`src/rtl/stream_frame_packer_if.sv`:
```
// ----------------------------------------------------------------------------
// stream_frame_packer_if
// AXI4-Stream style beat bundle shared by the input and output sides of
// stream_frame_packer.
//   tdata  : beat payload, DATA_WIDTH bits
//   tkeep  : byte enables (driven on the master side only)
//   tlast  : end of frame
//   tvalid : beat valid, driven by the master
//   tready : beat accept, driven by the slave
// Modports:
//   master : the side that drives the beats (the packer's output)
//   slave  : the side that receives the beats (the packer's input, tkeep unused)
// ----------------------------------------------------------------------------
interface stream_frame_packer_if #(
    parameter int unsigned DATA_WIDTH = 128
) ();
    logic [DATA_WIDTH-1:0]   tdata;
    logic [DATA_WIDTH/8-1:0] tkeep;
    logic                    tlast;
    logic                    tvalid;
    logic                    tready;

    modport master (
        output tdata,
        output tkeep,
        output tlast,
        output tvalid,
        input  tready
    );

    modport slave (
        input  tdata,
        input  tlast,
        input  tvalid,
        output tready
    );
endinterface

```
`src/rtl/stream_frame_packer.sv`:
```
// ----------------------------------------------------------------------------
// stream_frame_packer
// Store-and-forward framer: buffers one input frame (up to MAX_BEATS beats),
// then emits a header beat followed by the buffered payload beats.
// Header layout: [15:0] seq (zero-extended), [31:16] beat count, [32] trunc,
// [47:33] zero, [63:48] MAGIC, upper bits zero.
// An input frame longer than MAX_BEATS is cut; the cut piece has trunc=1 and
// the remaining beats start the next output frame.
//
// Ports:
//   clk         : clock
//   resetn      : synchronous active-low reset
//   s           : input stream (slave modport), s.tready registered
//   m           : output stream (master modport), all outputs registered
//   frame_count : number of output frames completed, wraps at 2^32
//
// Build option:
//   STREAM_FRAME_PACKER_CHECKSUM_EN : when defined, a trailer beat holding the
//   XOR of all payload beats follows the payload and carries m.tlast instead.
// ----------------------------------------------------------------------------
module stream_frame_packer #(
    parameter int unsigned DATA_WIDTH = 128,
    parameter int unsigned MAX_BEATS  = 16,
    parameter int unsigned SEQ_WIDTH  = 16,
    parameter logic [15:0] MAGIC      = 16'hE7A5
) (
    input  logic                         clk,
    input  logic                         resetn,
    stream_frame_packer_if.slave         s,
    stream_frame_packer_if.master        m,
    output logic [31:0]                  frame_count
);
    localparam int unsigned AW = (MAX_BEATS > 1) ? $clog2(MAX_BEATS) : 1;
    // One extra bit so the count can hold MAX_BEATS itself.
    localparam int unsigned CW = AW + 1;
    localparam logic [CW-1:0] MaxCnt = CW'(MAX_BEATS);

`ifdef STREAM_FRAME_PACKER_CHECKSUM_EN
    typedef enum logic [1:0] {StFill, StHdr, StPay, StTrl} state_e;
`else
    typedef enum logic [1:0] {StFill, StHdr, StPay} state_e;
`endif

    state_e                r_state;
    logic [CW-1:0]         r_beat_cnt;
    logic [AW-1:0]         r_rd_ptr;
    logic [SEQ_WIDTH-1:0]  r_seq;
    logic [31:0]           r_frame_count;
    logic                  r_trunc;
    logic                  r_s_tready;
    logic                  r_m_tvalid;
    logic                  r_m_tlast;
    logic [DATA_WIDTH-1:0] r_m_tdata;
    logic [DATA_WIDTH-1:0] r_buf [MAX_BEATS];
`ifdef STREAM_FRAME_PACKER_CHECKSUM_EN
    logic [DATA_WIDTH-1:0] r_xor;
`endif

    logic                  w_accept;
    logic [CW-1:0]         w_cnt_inc;
    logic                  w_fill_done;
    logic [CW-1:0]         w_last_idx;
    logic                  w_rd_last;
    logic [AW-1:0]         w_rd_next;
    logic                  w_next_is_last;
    logic [DATA_WIDTH-1:0] w_hdr;

    // r_s_tready is only ever high in StFill, so an accept implies StFill.
    assign w_accept       = s.tvalid && r_s_tready;
    assign w_cnt_inc      = r_beat_cnt + CW'(1);
    assign w_fill_done    = w_accept && (s.tlast || (w_cnt_inc == MaxCnt));
    assign w_last_idx     = r_beat_cnt - CW'(1);
    assign w_rd_last      = ({1'b0, r_rd_ptr} == w_last_idx);
    assign w_rd_next      = r_rd_ptr + AW'(1);
    assign w_next_is_last = ({1'b0, w_rd_next} == w_last_idx);

    // Header is built from the count including the beat being accepted; a cut
    // without s.tlast is the only way to leave StFill with trunc set.
    always_comb begin
        w_hdr          = '0;
        w_hdr[15:0]    = 16'(r_seq);
        w_hdr[31:16]   = 16'(w_cnt_inc);
        w_hdr[32]      = !s.tlast;
        w_hdr[63:48]   = MAGIC;
    end

    // Payload buffer, no reset needed: entries are always written before read.
    always_ff @(posedge clk) begin
        if (w_accept) begin
            r_buf[r_beat_cnt[AW-1:0]] <= s.tdata;
        end
    end

    always_ff @(posedge clk) begin
        if (!resetn) begin
            r_state       <= StFill;
            r_beat_cnt    <= '0;
            r_rd_ptr      <= '0;
            r_seq         <= '0;
            r_frame_count <= '0;
            r_trunc       <= 1'b0;
            r_s_tready    <= 1'b0;
            r_m_tvalid    <= 1'b0;
            r_m_tlast     <= 1'b0;
            r_m_tdata     <= '0;
`ifdef STREAM_FRAME_PACKER_CHECKSUM_EN
            r_xor         <= '0;
`endif
        end else begin
            unique case (r_state)
                StFill: begin
                    r_s_tready <= !w_fill_done;
                    if (w_accept) begin
                        r_beat_cnt <= w_cnt_inc;
`ifdef STREAM_FRAME_PACKER_CHECKSUM_EN
                        r_xor      <= r_xor ^ s.tdata;
`endif
                    end
                    if (w_fill_done) begin
                        r_state    <= StHdr;
                        r_trunc    <= !s.tlast;
                        r_m_tvalid <= 1'b1;
                        r_m_tdata  <= w_hdr;
                        r_m_tlast  <= 1'b0;
                    end
                end
                StHdr: begin
                    if (m.tready) begin
                        r_state   <= StPay;
                        r_rd_ptr  <= '0;
                        r_m_tdata <= r_buf[0];
`ifdef STREAM_FRAME_PACKER_CHECKSUM_EN
                        r_m_tlast <= 1'b0;
`else
                        r_m_tlast <= (r_beat_cnt == CW'(1));
`endif
                    end
                end
                StPay: begin
                    if (m.tready) begin
                        if (w_rd_last) begin
`ifdef STREAM_FRAME_PACKER_CHECKSUM_EN
                            r_state   <= StTrl;
                            r_m_tdata <= r_xor;
                            r_m_tlast <= 1'b1;
`else
                            r_state       <= StFill;
                            r_seq         <= r_seq + SEQ_WIDTH'(1);
                            r_frame_count <= r_frame_count + 32'd1;
                            r_beat_cnt    <= '0;
                            r_trunc       <= 1'b0;
                            r_s_tready    <= 1'b1;
                            r_m_tvalid    <= 1'b0;
                            r_m_tlast     <= 1'b0;
                            r_m_tdata     <= '0;
`endif
                        end else begin
                            r_rd_ptr  <= w_rd_next;
                            r_m_tdata <= r_buf[w_rd_next];
`ifdef STREAM_FRAME_PACKER_CHECKSUM_EN
                            r_m_tlast <= 1'b0;
`else
                            r_m_tlast <= w_next_is_last;
`endif
                        end
                    end
                end
`ifdef STREAM_FRAME_PACKER_CHECKSUM_EN
                StTrl: begin
                    if (m.tready) begin
                        r_state       <= StFill;
                        r_seq         <= r_seq + SEQ_WIDTH'(1);
                        r_frame_count <= r_frame_count + 32'd1;
                        r_beat_cnt    <= '0;
                        r_trunc       <= 1'b0;
                        r_s_tready    <= 1'b1;
                        r_m_tvalid    <= 1'b0;
                        r_m_tlast     <= 1'b0;
                        r_m_tdata     <= '0;
                        r_xor         <= '0;
                    end
                end
`endif
                default: begin
                    r_state <= StFill;
                end
            endcase
        end
    end

    assign s.tready    = r_s_tready;
    assign m.tvalid    = r_m_tvalid;
    assign m.tlast     = r_m_tlast;
    assign m.tdata     = r_m_tdata;
    assign m.tkeep     = {(DATA_WIDTH/8){r_m_tvalid}};
    assign frame_count = r_frame_count;

    // Trunc flag is carried in the header; the register mirrors the current frame.
    logic w_unused;
    assign w_unused = r_trunc;
endmodule

```
`src/flat_wrapper.sv`:
```
// flat-port wrapper written by rule: the top's interface ports become plain ports
module stream_frame_packer_flat 
#(
    parameter int unsigned DATA_WIDTH = 128,
    parameter int unsigned MAX_BEATS  = 16,
    parameter int unsigned SEQ_WIDTH  = 16,
    parameter logic [15:0] MAGIC      = 16'hE7A5
)
  (clk, resetn, frame_count, s_tdata, s_tlast, s_tvalid, s_tready, m_tdata, m_tkeep, m_tlast, m_tvalid, m_tready);
  stream_frame_packer_if #(.DATA_WIDTH(DATA_WIDTH)) s_i ();
  stream_frame_packer_if #(.DATA_WIDTH(DATA_WIDTH)) m_i ();
  input  logic clk;
  input  logic resetn;
  output logic [31:0] frame_count;
  input wire logic [$bits(s_i.tdata)-1:0] s_tdata;
  input wire logic [$bits(s_i.tlast)-1:0] s_tlast;
  input wire logic [$bits(s_i.tvalid)-1:0] s_tvalid;
  output wire logic [$bits(s_i.tready)-1:0] s_tready;
  output wire logic [$bits(m_i.tdata)-1:0] m_tdata;
  output wire logic [$bits(m_i.tkeep)-1:0] m_tkeep;
  output wire logic [$bits(m_i.tlast)-1:0] m_tlast;
  output wire logic [$bits(m_i.tvalid)-1:0] m_tvalid;
  input wire logic [$bits(m_i.tready)-1:0] m_tready;
  assign s_i.tdata = s_tdata;
  assign s_i.tlast = s_tlast;
  assign s_i.tvalid = s_tvalid;
  assign s_tready = s_i.tready;
  assign m_tdata = m_i.tdata;
  assign m_tkeep = m_i.tkeep;
  assign m_tlast = m_i.tlast;
  assign m_tvalid = m_i.tvalid;
  assign m_i.tready = m_tready;
  stream_frame_packer #(.DATA_WIDTH(DATA_WIDTH), .MAX_BEATS(MAX_BEATS), .SEQ_WIDTH(SEQ_WIDTH), .MAGIC(MAGIC)) u_core (.clk(clk), .resetn(resetn), .s(s_i), .m(m_i), .frame_count(frame_count));
endmodule
```
`config.mk`:
```
export PLATFORM = ihp-sg13g2
export DESIGN_NAME = stream_frame_packer_flat
export DESIGN_NICKNAME = d
export VERILOG_FILES = /design/src/rtl/stream_frame_packer_if.sv /design/src/rtl/stream_frame_packer.sv /design/src/flat_wrapper.sv
export SDC_FILE = /design/constraint.sdc
export NUM_CORES = 2
export LEC_CHECK = 0
export ABC_AREA = 1
export BUFFER_PORTS_ARGS = -buffer_cell sg13g2_buf_4
export CORE_ASPECT_RATIO = 0.5
export CORE_MARGIN = 30
export CORE_UTILIZATION = 45
export DETAILED_ROUTE_END_ITERATION = 16
export HOLD_SLACK_MARGIN = 0.12
export PLACE_DENSITY = 0.66
export SYNTH_ARGS = -nofsm -noshare
export SYNTH_HDL_FRONTEND = slang
export SYNTH_SLANG_ARGS = --single-unit
export TNS_END_PERCENT = 30
```
`constraint.sdc`:
```
create_clock -name clk -period 1.62 [get_ports clk]
set_input_delay 0.162 -clock clk [delete_from_list [all_inputs] [get_ports clk]]
set_output_delay 0.162 -clock clk [all_outputs]
set_load 0.05 [all_outputs]
```
==> reports/metrics.yaml <==
status: "finished with violations"
violations: "negative setup slack"
multiInputGateArea_sq_um: 60700
layout_worst_path_cycle_share_pct: 123
p_int_w: 0.127
insertedDiodeCount: 0
finalCriticalPeriod_ps: 2000
totalNegativeSetupSlack_ps: -9910
ir_worst_vdd_uv: 31100
static-leakage-power_nw: 11500
design.die.area_sq_um: 481000
cts_tree: "built"
drv_fanout: 0
worstHoldPathType: "in2reg"
power_density_nw_per_um2: 668
clock-sinks: 2238
p_seq_share_pct: 54.3
rsz0062_at_grt: "yes"
layout_setup_ws_ps: -376
synth.distinct_cells: 33
critPathMaxFanout: 4
synth_seq_cells: 2238
syn_avg_cell_area_sq_um: 17.4
vias_per_cell: 5.93
post_detailed_placement_half_perimeter_wirelength_microns: 324000
place_ws_ps: -299
insertion_delay_ps: 440
fraction_of_synthesized_area_in_multiplexers_pct: 0
cts_root_buf: "sg13g2_buf_16"
synth.cell_area_sq_um: 179000
cts-htree-levels: 6
setup-violations-final: 70
power.net_switching_w: 0.0314
endpoint_kind: "flop"
filler_cell_count: 19900
largest_net_degree_at_the_start_of_global_routing: 9
synthFlopType: "sg13g2_dfrbpq_1"
final-max-slew-violation-count: 0
initialDrtViolationCount: 4320
post-synth-top-count-cell: "sg13g2_nand2_1"
cts.reportedPaths.clkPinSlew_ps: 30
yosysWarningCount: 1
firstDrtPassIters: 5
finalWirelength_microns: 429000
synthSimpleGateAreaFrac_pct: 13.9
setup.worst_path.start_class: "flop"
critical_path.cell_chain: "nor2_2, xnor2_1, buf_1, buf_2, buf_2, buf_2, buf_2, buf_2, buf_1, buf_1, buf_1, buf_1, buf_1, buf_1, buf_1, buf_2, xnor2_1, nor2_1, a221oi_1, nor2_1"
synth_xor_xnor_area_share_pct: 0.162
grt_pass1_wl_microns: 638000
synth-compound-area-share_pct: 19.5
cp_data_required_time_ps: 1930
power.share.switching_pct: 19.9
x_dimension_of_the_die_microns: 951
pwr-share-comb_pct: 12.2
critical_path.most_common_cell: "sg13g2_buf_1"
buffer_depth_of_the_longest_clock_path: 4
rows: 117
effective_utilization_at_floorplan_pct: 45.4
synth_cells: 10300
die_h_microns: 506
netlist.area_leader.share_pct: 61.3
global_route.overflow_total: 0
gp_congestion: 0.466
yosysTopAreaCell: "sg13g2_dfrbpq_1"
post_route_skew_ps: 13.9
max-cap-violations: 0
dominant_combinational_cell_family_by_area_after_synthesis: "compound AO/OA/AOI/OAI gates"
area_delta_synth_final_pct: 32.3
final_antenna_net_count: 0
drc: 0
nWellTaps: 0
critical_path_class: "reg2reg"
yosysSeqAreaShare_pct: 61.3
finalHoldViolations: 0
core_area_sq_um: 394000
fin_total_pwr_w: 0.158
grt_pass1_vias: 87300
slowest_stage: "sg13g2_a221oi_1"
synth.top_cells.by_area: "sg13g2_dfrbpq_1 (61%), sg13g2_o21ai_1 (11%), sg13g2_nand2_1 (9.1%)"
crit_arrival_ps: 2310
post_drt_wl_per_cell_microns: 29.9
grt_usage_pct: 10.9
detailroute.via_count: 85100
finish.net_count: 14400
grt_antenna_before_repair: 0
fmax_mhz: 501
io-pin-count: 312
cts_inserted_buffers: 353
drive_above_1_share_pct: 12.6
ff_latch_area_sq_um: 110000
numPortBuffers: 311
fin_util_pct: 60.0
ys_top_cells_by_count: "sg13g2_nand2_1 (2241), sg13g2_dfrbpq_1 (2238), sg13g2_o21ai_1 (2188)"
timing.critical_path.slowest_cell_delay_ps: 200
tightest_slew_ps: 331
slew_headroom_pct: 86.8
fraction_of_power_consumed_by_the_clock_network_pct: 33.5
[repair_timing]
| item | CTS | global route |
|---|---|---|
| endpoints found under the hold margin | 1710 | 3 |
| resized for setup | 103 | 261 |
| setup buffers | 46 | 42 |
| hold buffers | 135 | 1 |
| pin swaps | 20 | 57 |
| setup endpoints to repair | 648 | 918 |
[layer usage]
metal | wire [microns] | GRT usage [%] | vias to the layer above | part of all wire, %
Metal5 | 100 | 0 | - | 0.023
Metal1 | - | - | 43700 | -
Metal3 | 198000 | 18.8 | 1877 | 46
Metal2 | 217000 | 25.1 | 39600 | 51
Metal4 | 13700 | 0.316 | 13 | 3.2
[area by class of cell]
cell class / count / share of cell area [%]
Sequential cell: 2238 / 46.4
Multi-Input combinational cell: 6784 / 25.6
Timing Repair Buffer: 2500 / 13.1
Clock buffer: 393 / 7.54
Tie cell: 2238 / 6.87
Inverter: 191 / 0.465
Clock inverter: 1 / 0.00307
[cell usage in the layout, fill, tap and decap left out, drive strengths merged]
cell	instances
a21o	128
a21oi	265
a221oi	36
a22oi	965
and2	10
and3	4
buf	2757
dfrbpq	2238
dlygate4sd3	136
inv	192
nand2	2249
nand2b	2
nand3	725
nand3b	1
nand4	56
nor2	69
nor2b	14
nor3	48
nor4	4
o21ai	2188
tiehi	2238
xnor2	14
xor2	6
[sequential cells by signal, summed over array words and instances (netlist names)]
name and cells:
u_core.r_beat_cnt 5, u_core.r_rd_ptr 4, u_core.m.tdata 128, u_core.m.tvalid 1
u_core.m.tlast 1, u_core.s.tready 1, u_core.r_state 2, u_core.frame_count 32
u_core.r_buf 2048, u_core.r_seq 16
[logic make-up (layout without fill, tap and decap cells)]
logic type             after synthesis  count (layout)
buffers and inverters             1257            3085
AO/OA/AOI/OAI                     3582            3582
AND/OR/NAND/NOR                   3182            3182
other                                1            2238
flip-flops                        2238            2238
XOR/XNOR                            20              20
[path summary, 6_finish.rpt]
check	start	to	slack, ps	depth (start not counted)
setup / recovery	u_core.r_beat_cnt[1]	u_core.m.tlast	-380	20
hold / removal	m_tready	u_core.frame_count[15]	280	6
setup reg to reg	u_core.r_beat_cnt[1]	u_core.m.tlast	-380	20
hold reg to reg	u_core.r_buf[15][0]	u_core.r_buf[15][0]	290	2
[power by group through the flow]
| stage | Sequential, W | Combinational (W) | Clock, W |
|---|---|---|---|
| after global placement | 0.0863 | 0.0170 | 0 |
| final | 0.0858 | 0.0192 | 0.0529 |
| after global routing | 0.0862 | 0.0210 | 0.0548 |
| after floorplan | 0.0869 | 0.00825 | 0 |
| after detailed placement | 0.0864 | 0.0173 | 0 |
| after CTS | 0.0858 | 0.0180 | 0.0529 |
[worst max-delay path, delay by kind of cell, from the launching register on]
family	cells	cell delay (ps)
AND/OR/NAND/NOR	3	230
XOR/XNOR	2	220
AO/OA/AOI/OAI	1	200
buffers and inverters	14	1050
flip-flops	1	190
[per-stage QoR]
step                instance area (sq um)  hold slack [ps]  std cells
floorplan                          195000              266      12500
global placement                   214000              277      13700
detailed placement                 214000              280      13700
CTS                                234000             -162      14300
global route                       237000              129      14300
finish                             237000              283      14300
(Power assumes the default switching activity.)
